`config.mk`:
```
export PLATFORM = asap7
export DESIGN_NAME = mdu_seq
export DESIGN_NICKNAME = d
export VERILOG_FILES = /design/src/rtl/mdu_seq.sv
export SDC_FILE = /design/constraint.sdc
export NUM_CORES = 1
export LEC_CHECK = 0
export ABC_AREA = 1
export BUFFER_PORTS_ARGS = -buffer_cell BUFx2_ASAP7_75t_R
export CAP_MARGIN = 10
export CORE_MARGIN = 1
export CORE_UTILIZATION = 35
export CORNER = TC
export CTS_CLUSTER_DIAMETER = 10
export CTS_CLUSTER_SIZE = 24
export DETAILED_ROUTE_END_ITERATION = 12
export PLACE_DENSITY = 0.53
export SLEW_MARGIN = 30
export SYNTH_ARGS = -nofsm -noshare
export SYNTH_HDL_FRONTEND = slang
export SYNTH_SLANG_ARGS = --single-unit
```
`constraint.sdc`:
```
# times in ps, capacitances in fF
create_clock -name clk -period 440 [get_ports clk]
set_input_delay 88 -clock clk [delete_from_list [all_inputs] [get_ports clk]]
set_output_delay 88 -clock clk [all_outputs]
set_load 2 [all_outputs]
```
`src/rtl/mdu_seq.sv`:
```
// Iterative MIPS multiply/divide sequencer owning the HI/LO registers.
// Define MDU_DIV_EN to build the restoring divider for DIV/DIVU.
module mdu_seq #(
  parameter int WIDTH = 32
) (
  input  logic             clk,
  input  logic             rst,
  input  logic             start,
  input  logic [2:0]       op,
  input  logic [WIDTH-1:0] a,
  input  logic [WIDTH-1:0] b,
  input  logic             flush,
  output logic             busy,
  output logic             done,
  output logic [WIDTH-1:0] hi,
  output logic [WIDTH-1:0] lo
);

  localparam int CW = $clog2(WIDTH);
  localparam logic [CW-1:0] LAST = CW'(WIDTH - 1);

  localparam logic [2:0] OP_MULT  = 3'd0;
  localparam logic [2:0] OP_MULTU = 3'd1;
  localparam logic [2:0] OP_MTHI  = 3'd4;
  localparam logic [2:0] OP_MTLO  = 3'd5;

  typedef enum logic {IDLE, CALC} state_t;

  state_t               state, state_nxt;
  logic [CW-1:0]        cnt;
  logic [WIDTH-1:0]     bm;
  logic [2*WIDTH-1:0]   p, p_nxt, prod;
  logic [WIDTH:0]       mul_sum;
  logic [WIDTH-1:0]     res_hi, res_lo;
  logic [WIDTH-1:0]     mag_a, mag_b;
  logic                 neg;
  logic                 idle_req, md_op, sgn_op, accept, last;

`ifdef MDU_DIV_EN
  logic                 is_div, neg_r;
  logic [WIDTH-1:0]     al, q, r;
  logic [WIDTH:0]       div_t, div_d;
`endif

  assign idle_req = (state == IDLE) && start && !flush;
  assign sgn_op   = !op[2] && !op[0];
`ifdef MDU_DIV_EN
  assign md_op    = !op[2];
`else
  assign md_op    = (op == OP_MULT) || (op == OP_MULTU);
`endif
  assign accept   = idle_req && md_op;
  assign last     = (state == CALC) && !flush && (cnt == LAST);
  assign mag_a    = (sgn_op && a[WIDTH-1]) ? -a : a;
  assign mag_b    = (sgn_op && b[WIDTH-1]) ? -b : b;
  assign busy     = (state == CALC);

  always_ff @(posedge clk) begin
    if (rst) state <= IDLE;
    else     state <= state_nxt;
  end

  always_comb begin
    state_nxt = state;
    case (state)
      IDLE: if (accept) state_nxt = CALC;
      CALC: if (flush || cnt == LAST) state_nxt = IDLE;
      default: state_nxt = IDLE;
    endcase
  end

  // p holds {accumulator/remainder, multiplier/dividend-quotient}
  always_comb begin
    mul_sum = {1'b0, p[2*WIDTH-1:WIDTH]} + (p[0] ? {1'b0, bm} : '0);
    p_nxt   = {mul_sum, p[WIDTH-1:1]};
`ifdef MDU_DIV_EN
    div_t = {p[2*WIDTH-1:WIDTH], p[WIDTH-1]};
    div_d = div_t - {1'b0, bm};
    if (is_div) begin
      if (div_d[WIDTH])
        p_nxt = {div_t[WIDTH-1:0], p[WIDTH-2:0], 1'b0};
      else
        p_nxt = {div_d[WIDTH-1:0], p[WIDTH-2:0], 1'b1};
    end
`endif
    prod   = neg ? -p_nxt : p_nxt;
    res_hi = prod[2*WIDTH-1:WIDTH];
    res_lo = prod[WIDTH-1:0];
`ifdef MDU_DIV_EN
    q = p_nxt[WIDTH-1:0];
    r = p_nxt[2*WIDTH-1:WIDTH];
    if (is_div) begin
      res_lo = neg   ? -q : q;
      res_hi = neg_r ? -r : r;
      if (bm == '0) begin
        res_hi = al;
        res_lo = '1;
      end
    end
`endif
  end

  always_ff @(posedge clk) begin
    if (rst) begin
      p      <= '0;
      bm     <= '0;
      cnt    <= '0;
      neg    <= 1'b0;
      hi     <= '0;
      lo     <= '0;
      done   <= 1'b0;
`ifdef MDU_DIV_EN
      is_div <= 1'b0;
      neg_r  <= 1'b0;
      al     <= '0;
`endif
    end else begin
      done <= last;
      if (accept) begin
        p      <= {{WIDTH{1'b0}}, mag_a};
        bm     <= mag_b;
        cnt    <= '0;
        neg    <= sgn_op && (a[WIDTH-1] ^ b[WIDTH-1]);
`ifdef MDU_DIV_EN
        is_div <= op[1];
        neg_r  <= sgn_op && a[WIDTH-1];
        al     <= a;
`endif
      end else if (state == CALC) begin
        p   <= p_nxt;
        cnt <= cnt + 1'b1;
      end
      if (last) begin
        hi <= res_hi;
        lo <= res_lo;
      end else if (idle_req && op == OP_MTHI) begin
        hi <= a;
      end else if (idle_req && op == OP_MTLO) begin
        lo <= a;
      end
    end
  end

endmodule
```
==> results of run 1 <==
-- stage by stage --
| step | std cells | power, mW | area (um^2) | hold slack (ps) |
|---|---|---|---|---|
| 3_5_place_dp | 2567 | 0.747 | 262 | 67.0 |
| 6_report | 2610 | 1.31 | 273 | 36.0 |
| 2_1_floorplan | 1982 | 0.674 | 225 | 64.8 |
| 4_1_cts | 2601 | 1.31 | 271 | 30.6 |
| 5_1_grt | 2610 | 1.34 | 273 | 30.4 |
| 3_3_place_gp | 2567 | 0.747 | 262 | 66.3 |
-- synthesized netlist by cell type (48+ instances only) --
| master | count |
|---|---|
| OR3x1 | 48 |
| NOR2x1 | 184 |
| AO21x1 | 136 |
| AO22x1 | 78 |
| XOR2x2 | 148 |
| OA21x2 | 107 |
| INVx1 | 305 |
| AOI21x1 | 130 |
| DFFHQNx1 | 168 |
| NAND2x1 | 235 |
| BUFx2 | 77 |
| OAI21x1 | 108 |
-- final timing paths --
check,from,end,slack [ps],cells past startpoint
setup / recovery,p[0]$_SDFFE_PP0P_,hi[28]$_SDFFE_PP0P_,-58,18
hold / removal,a[31],neg$_SDFFE_PP0P_,36,3
setup reg to reg,p[0]$_SDFFE_PP0P_,hi[28]$_SDFFE_PP0P_,-58,18
hold reg to reg,cnt[1]$_SDFFE_PP0P_,cnt[1]$_SDFFE_PP0P_,67,2
-- per-layer routing --
layer	vias to the layer above	global-route usage
M6	0	0
M5	0	0.0201
M7	-	0
M1	7203	-
M2	10200	0.259
M4	113	0.0246
M3	880	0.213
-- timing repair --
action	in CTS	in global routing
resized for setup	6	4
endpoints found under the setup margin	24	31
pin swaps	10	14
endpoints found under the hold margin	0	0
gates cloned	0	1
setup buffers	2	4
-- report_power, final --
| group | switching, mW | total (mW) | internal, mW | leakage, nW |
|---|---|---|---|---|
| sequential | 0.0107 | 0.482 | 0.471 | 37.1 |
| clock | 0.218 | 0.569 | 0.351 | 12.1 |
| combinational | 0.137 | 0.257 | 0.119 | 247 |
-- sequential cells by signal (all words and copies together) (netlist names) --
signal	flops
cnt	5
neg	1
bm	32
p	64
busy	1
lo	32
done	1
hi	32
-- cell type report --
| class | count | area, um^2 | area share |
|---|---|---|---|
| multi-input cells | 1417 | 155 | 0.570 |
| flip-flops and latches | 168 | 49.0 | 0.180 |
| repair buffers | 446 | 39.3 | 0.144 |
| inverters | 314 | 14.0 | 0.0512 |
| clock buffers | 24 | 7.04 | 0.0258 |
| well taps | 233 | 6.79 | 0.0249 |
| clock inverters | 8 | 1.25 | 0.00460 |
-- logic make-up (layout without fill, tap and decap cells) --
logic type      Yosys count  after routing  share of synthesized area
flops                   168            168                      0.218
xor+xnor                167            167                      0.119
compound gates          592            592                      0.290
buf+inv                 397            792                     0.0914
fa+ha+maj                 1              1                   0.000909
simple gates            657            657                      0.280
-- critical path: stages (launching register included) --
cell	delay, ps
DFFHQNx2	71
BUFx3	36
BUFx6f	25
OAI21x1	22
NAND2x1	20
INVx1	15
AOI21x1	20
BUFx3	27
OAI21x1	14
NAND2x1	12
OAI21x1	16
AOI21x1	18
XOR2x2	48
NOR2x1	22
AOI21x1	21
NOR3x1	33
NAND3x1	21
NAND2x1	14
OAI21x1	14
==> out/results.ini, run 1 <==
[worst_setup_path]
end_kind = register
worstPathArrival_ps = 559
crit_type = reg -> reg
critPathMaxFanout = 6
startpoint_type = register
crit_required_ps = 500

[power]
power.density_nw_per_um2 = 4790
p_leak_nw = 296
ir_drop_uv = 2390

[run_status]
failed_checks = negative setup slack
status = finished with violations

[cts]
cts_tree = built
numCtsBuffers = 17
hold_buffers = 0
root_buffer = BUFx8
clock_sinks = 168
clockBufferDepth = 2
htree_num_levels = 4
clk_latency_ps = 87
clk_pin_slew_worst_paths_ps = 15

[yosys]
synth_cells = 1982
ys_seq_area_frac = 0.218
yosys-top-cells-area = DFFHQNx1 22%, XOR2x2 11%, NAND2x1 9.2%
synth_cell_types = 38
synth_area_um2 = 224
ys_warn_count = 1
synth.avg_cell_area_um2 = 0.113
postSynth.asyncResetShare = 0
synth_top_cell_by_area = DFFHQNx1
synth_ff_type = DFFHQNx1
synth_nets = 2054
synth_top_area_share = 0.218
synth_seq_cells = 168

[drt]
first_pass_iters = 4
drt-m2-wl_um = 2790
drc = 0
drtIter0Drc = 221
routed_wl_um = 6550
vias_per_cell = 7.04
drtAntennaViolNets = 0
post_drt_wl_per_cell_um = 2.51
vias = 18400
topRoutingLayerUsed = M5
wl_m3_um = 3160
wl_m4_um = 469

[timing]
tightest_slew_ps = 157
fin_crit_ps = 498
slew_violations = 0
relSlewSlack = 0.510
rsz0062_at_grt = yes
tns_ps = -887
finalCritPeriodShare = 1.13
finClkSkew_ps = 10.9
hold_violations = 0
final-setup-viol-count = 24
fmax_mhz = 2010
worst_slack_ps = -58.3

[finish]
utilization = 0.430
diodes = 0
final_common_cell = INVx1
synthToLayoutAreaGrowth_pct = 21.6
drive_above_1_share = 0.368
fillers = 3376
layout_common_cells = 298 x INVx1, 289 x BUFx3, 230 x NAND2x1
layout.nets = 2436

[global_routing]
grt_pass1_vias = 16900
track_usage = 0.107
grt_overflow = 0
grt_pass1_wl_um = 9640
grt_max_degree = 70

[place]
port_buffers = 136
gp_congestion = 0.605
dp_hpwl_um = 5340
place_ws_ps = -46.9

[worst_hold_path]
worst_hold_path_type = in -> reg

[run]
cap_viol_max_count = 0

[floorplanning]
floorplan.initialDensity = 0.354
ios = 137
dieArea_um2 = 747
die_y_um = 27.3
num_rows = 93
die_x_um = 27.3
core_area_um2 = 635

No activity file was read; power rests on OpenSTA's default activity.
==> run 2, diff against run 1 <==
- MAX_ROUTING_LAYER: not set -> M5
==> run 2 against run 1 <==
  * The flow still finishes with violations (negative setup slack)
  * Clock skew is 2.1 ps higher
  * Clock power is 4% lower
  * Sequential power hardly changed
  * Combinational power hardly changed
  * Die area stayed put
  * Sequential share of layout area hardly changed
  * Critical path type unchanged
  * Largest power group unchanged
==> out/results.ini, run 2 (synthesized netlist as in run 1, its figures left out) <==
[run_status]
status = finished with violations
failed_checks = negative setup slack

[cts]
clk_pin_slew_worst_paths_ps = 17
clock_sinks = 168
numCtsBuffers = 17
cts_tree = built
clockBufferDepth = 2
clk_latency_ps = 90
htree_num_levels = 4
root_buffer = BUFx8

[drt]
drtIter0Drc = 260
wl_m4_um = 422
drt-m2-wl_um = 2840
drc = 0
first_pass_iters = 4
vias = 18400
post_drt_wl_per_cell_um = 2.51
routed_wl_um = 6550
wl_m3_um = 3180
vias_per_cell = 7.03
drtAntennaViolNets = 0

[worst_setup_path]
crit_required_ps = 504
r2r_cells = 16
startpoint_type = register
worstPathArrival_ps = 562
critPathCapture = hi[31]$_SDFFE_PP0P_
critPathLaunch = p[0]$_SDFFE_PP0P_
end_kind = register
r2r-end = hi[31]$_SDFFE_PP0P_
critPathMaxFanout = 23
r2r_slack_ps = -58
crit_type = reg -> reg
crit-reg2reg-launch = p[0]$_SDFFE_PP0P_

[power]
p_seq_frac = 0.373
power.total_mw = 1.29
power.density_nw_per_um2 = 4720
ir_drop_uv = 2700
switching_share = 0.305
switching_power_uw = 393
p_leak_nw = 295
p_clk_frac = 0.426
power.share.combinational = 0.201
p_int_uw = 894

[finish]
final_common_cell = INVx1
regArea_um2 = 49.0
drive_above_1_share = 0.370
fin_cells = 2611
synthToLayoutAreaGrowth_pct = 21.7
regMostFlops = p
layout_common_cells = 298 x INVx1, 289 x BUFx3, 228 x NAND2x1
fillers = 3346
multi_input_area_um2 = 156
largest_register_ffs = 64
layout.nets = 2437
diodes = 0

[global_routing]
grt_overflow = 0
grt_pass1_wl_um = 9590
grt_pass1_vias = 16700
grt_max_degree = 70
track_usage = 0.138

[place]
gp_congestion = 0.709
dp_cells = 2565
dp_hpwl_um = 5350
port_buffers = 136

[timing]
fmax_mhz = 2010
hold_violations = 0
whs_ps = 33.5
tightest_slew_ps = 165
finalCritPeriodShare = 1.13
relSlewSlack = 0.484
finClkSkew_ps = 13.0
worst_slack_ps = -58.0
rsz0062_at_grt = yes
fin_crit_ps = 498
final-setup-viol-count = 26
slew_violations = 0

[floorplanning]
floorplan.initialDensity = 0.354
num_rows = 93
dieArea_um2 = 747
die_y_um = 27.3
die_x_um = 27.3
ios = 137
core_area_um2 = 635

[run]
cap_viol_max_count = 0

[worst_hold_path]
worst_hold_path_type = in -> reg

## run 2: cell count changes in the layout (fill, tap and decap cells not counted), sizes merged
cell	change
BUF	-5
CKINVDC	+2
INV	+4
## run 2: worst max-delay path: stages, from the launching register on
cell      delay (ps)
DFFHQNx2          74
BUFx16f           36
BUFx6f            31
OR3x1             39
NAND2x2           23
NOR2x1            22
NAND2x1           31
NOR2x1            23
AOI21x1           17
OAI21x1           19
XOR2x2            46
OAI21x1           16
NOR2x1            20
AOI21x1           14
OAI21x1           21
NAND2x1           12
OAI21x1           12
## run 2: cell type report
class	instances	share of cell area
Inverter	314	0.0512
Timing Repair Buffer	447	0.144
Multi-Input combinational cell	1417	0.570
Clock inverter	14	0.00934
Sequential cell	168	0.179
Tap cell	233	0.0249
Clock buffer	18	0.0210
## run 2: worst min path at each step
stage          slack, ps  cells after the start             endpoint           startpoint
2_1_floorplan         65                      2  cnt[1]$_SDFFE_PP0P_  cnt[1]$_SDFFE_PP0P_
4_1_cts               29                      3     neg$_SDFFE_PP0P_                a[31]
3_5_place_dp          67                      2  cnt[1]$_SDFFE_PP0P_  cnt[1]$_SDFFE_PP0P_
6_report              34                      3   bm[4]$_SDFFE_PP0P_                 b[4]
5_1_grt               28                      3     neg$_SDFFE_PP0P_                a[31]
3_3_place_gp          66                      2  cnt[1]$_SDFFE_PP0P_  cnt[1]$_SDFFE_PP0P_
## run 2: power by group through the flow
stage	Combinational [mW]	Sequential (mW)	Clock (mW)
6_report	0.258	0.481	0.549
5_1_grt	0.269	0.480	0.570
4_1_cts	0.256	0.481	0.554
3_5_place_dp	0.253	0.495	0
3_3_place_gp	0.251	0.495	0
2_1_floorplan	0.180	0.494	0
## run 2: per-stage QoR
| step | util | TNS, ps | area, um^2 | setup WS, ps |
|---|---|---|---|---|
| floorplan | - | -902 | 225 | -54.9 |
| global placement | 0.412 | -700 | 261 | -42.9 |
| detailed placement | 0.413 | -807 | 262 | -47.7 |
| CTS | 0.428 | -878 | 271 | -51.0 |
| global route | 0.430 | -1343 | 273 | -71.3 |
| finish | 0.430 | -975 | 273 | -58.0 |
## run 2: layer usage
metal | up-vias | track usage | part of all wire
M1 | 7209 | - | -
M3 | 817 | 0.214 | 0.48
M6 | 0 | - | 0
M2 | 10200 | 0.260 | 0.43
M7 | - | - | 0
M5 | 0 | 0.0166 | 0.016
M4 | 97 | 0.0234 | 0.064
## run 2: timing repair
action                                  CTS  global route
gates resized for setup                   8            13
pin swaps                                17            24
setup buffers                             8             6
hold buffers                              0             0
endpoints found under the setup margin   26            38
==> run 3, diff against run 2 <==
--- a/config.mk
+++ b/config.mk
@@ -18,2 +18,3 @@
 export PLACE_DENSITY = 0.53
+export SETUP_SLACK_MARGIN = 5.0
 export SLEW_MARGIN = 30
==> constraint.sdc (replaced) <==
# times in ps, capacitances in fF
create_clock -name clk -period 440 [get_ports clk]
set_input_delay 44 -clock clk [delete_from_list [all_inputs] [get_ports clk]]
set_output_delay 44 -clock clk [all_outputs]
set_load 2 [all_outputs]
==> run 3 against run 2 <==
  * The flow still finishes with violations (negative setup slack)
  * Die area unchanged
  * Clock-buffer cell count increased by 6
  * Sequential share of layout area about the same
  * Critical endpoint is now hi[20]$_SDFFE_PP0P_
  * Wire length decreased by 1.5%
  * Clock skew decreased by 5.3 ps
  * Critical path depth increased by 1
  * Register-to-register slack improved by 6 ps
==> out/results.ini, run 3 (synthesized netlist as in run 1, its figures left out) <==
[place]
dp_hpwl_um = 5230
dp_cells = 2559
port_buffers = 136
place_ws_ps = -50.9
gp_congestion = 0.667

[drt]
drc = 0
post_drt_wl_per_cell_um = 2.46
drtIter0Drc = 248
vias_per_cell = 7.02
first_pass_iters = 4
routed_wl_um = 6450
vias = 18400
drtAntennaViolNets = 0

[worst_setup_path]
startpoint_type = register
crit-reg2reg-launch = p[0]$_SDFFE_PP0P_
worstPathArrival_ps = 551
end_kind = register
critPathLaunch = p[0]$_SDFFE_PP0P_
r2r_slack_ps = -52
r2r-end = hi[20]$_SDFFE_PP0P_
critPathCapture = hi[20]$_SDFFE_PP0P_
r2r_cells = 17
crit_type = reg -> reg
crit_required_ps = 500
critPathMaxFanout = 15

[power]
power.density_nw_per_um2 = 4770
switching_power_uw = 370
power.share.combinational = 0.199
p_seq_frac = 0.369
ir_drop_uv = 2730
p_leak_nw = 296
power.total_mw = 1.31
switching_share = 0.283
p_int_uw = 935
p_clk_frac = 0.432

[timing]
finClkSkew_ps = 7.71
fmax_mhz = 2030
rsz0062_at_grt = yes
worst_slack_ps = -51.8
fin_crit_ps = 492
hold_violations = 0
tightest_slew_ps = 182
final-setup-viol-count = 22
slew_violations = 0
finalCritPeriodShare = 1.12
relSlewSlack = 0.432

[floorplanning]
die_x_um = 27.3
floorplan.initialDensity = 0.354
die_y_um = 27.3
num_rows = 93
dieArea_um2 = 747
core_area_um2 = 635
ios = 137

[finish]
regMostFlops = p
final_common_cell = INVx1
drive_above_1_share = 0.377
diodes = 0
layout.nets = 2450
synthToLayoutAreaGrowth_pct = 22.0
layout_common_cells = 298 x INVx1, 287 x BUFx3, 224 x NAND2x1
largest_register_ffs = 64
fin_cells = 2624

[global_routing]
grt_max_degree = 70
grt_pass1_vias = 16900
track_usage = 0.136
grt_overflow = 0
grt_pass1_wl_um = 9520

[cts]
cts_tree = built
numCtsBuffers = 17
htree_num_levels = 4
clk_latency_ps = 84
root_buffer = BUFx8
clock_sinks = 168
clk_pin_slew_worst_paths_ps = 14
clockBufferDepth = 2

[run]
cap_viol_max_count = 0

[run_status]
failed_checks = negative setup slack
status = finished with violations

[worst_hold_path]
worst_hold_path_type = in -> reg

[run 3: worst min path at each step]
stage | start | endpoint | slack [ps] | cells past startpoint
3_5_place_dp | cnt[1]$_SDFFE_PP0P_ | cnt[1]$_SDFFE_PP0P_ | 67 | 2
4_1_cts | b[30] | bm[30]$_SDFFE_PP0P_ | 1 | 4
5_1_grt | b[31] | bm[31]$_SDFFE_PP0P_ | 2 | 3
2_1_floorplan | b[0] | bm[0]$_SDFFE_PP0P_ | 53 | 1
6_report | b[30] | bm[30]$_SDFFE_PP0P_ | 7 | 4
3_3_place_gp | cnt[1]$_SDFFE_PP0P_ | cnt[1]$_SDFFE_PP0P_ | 66 | 2
[run 3: area by class of cell]
class | instances | area, um^2
fillers | 3336 | 361
multi-input cells | 1417 | 156
flip-flops and latches | 168 | 49.0
repair buffers | 460 | 39.4
inverters | 314 | 14.0
clock buffers | 24 | 6.90
well taps | 233 | 6.79
clock inverters | 8 | 1.46
[run 3: power groups by stage]
| stage | combinational [mW] | clock [mW] | sequential (mW) |
|---|---|---|---|
| after floorplan | 0.180 | 0 | 0.494 |
| after detailed placement | 0.252 | 0 | 0.495 |
| after CTS | 0.258 | 0.568 | 0.482 |
| final | 0.260 | 0.563 | 0.482 |
| after global placement | 0.251 | 0 | 0.495 |
| after global routing | 0.271 | 0.585 | 0.481 |
[run 3: per-stage QoR]
| stage | TNS (ps) | util | hold WS [ps] | area, um^2 |
|---|---|---|---|---|
| 3_3_place_gp | -763 | 0.411 | 66.3 | 261 |
| 4_1_cts | -741 | 0.428 | 1.19 | 272 |
| 5_1_grt | -1216 | 0.431 | 1.53 | 274 |
| 3_5_place_dp | -819 | 0.411 | 67.2 | 261 |
| 6_report | -787 | 0.431 | 6.56 | 274 |
| 2_1_floorplan | -902 | - | 53.1 | 225 |
[run 3: timing repair]
action,in CTS,in global routing
hold buffers,20,0
endpoints found under the hold margin,19,0
pin swaps,10,5
gates resized for setup,14,14
setup buffers,5,6
endpoints found under the setup margin,24,31
[run 3: worst max-delay path: stages, from the launching register on]
cell,delay (ps)
DFFHQNx2,71
BUFx12f,29
BUFx6f,26
OA21x2,29
INVx1,15
NAND2x2,19
NOR2x2,21
BUFx3,21
AND3x1,30
OAI21x1,17
NAND2x1,21
XNOR2x2,42
NOR2x1,17
AOI21x1,18
BUFx3,29
NOR2x1,11
XOR2x2,30
OAI22x1,12
[run 3: routing by layer]
| layer | track usage | vias to the layer above | routed length [um] |
|---|---|---|---|
| M5 | 0.0176 | 0 | 118 |
| M3 | 0.213 | 885 | 3120 |
| M2 | 0.251 | 10200 | 2730 |
| M6 | - | 0 | 0 |
| M4 | 0.0266 | 105 | 476 |
| M7 | - | - | 0 |
| M1 | - | 7231 | - |
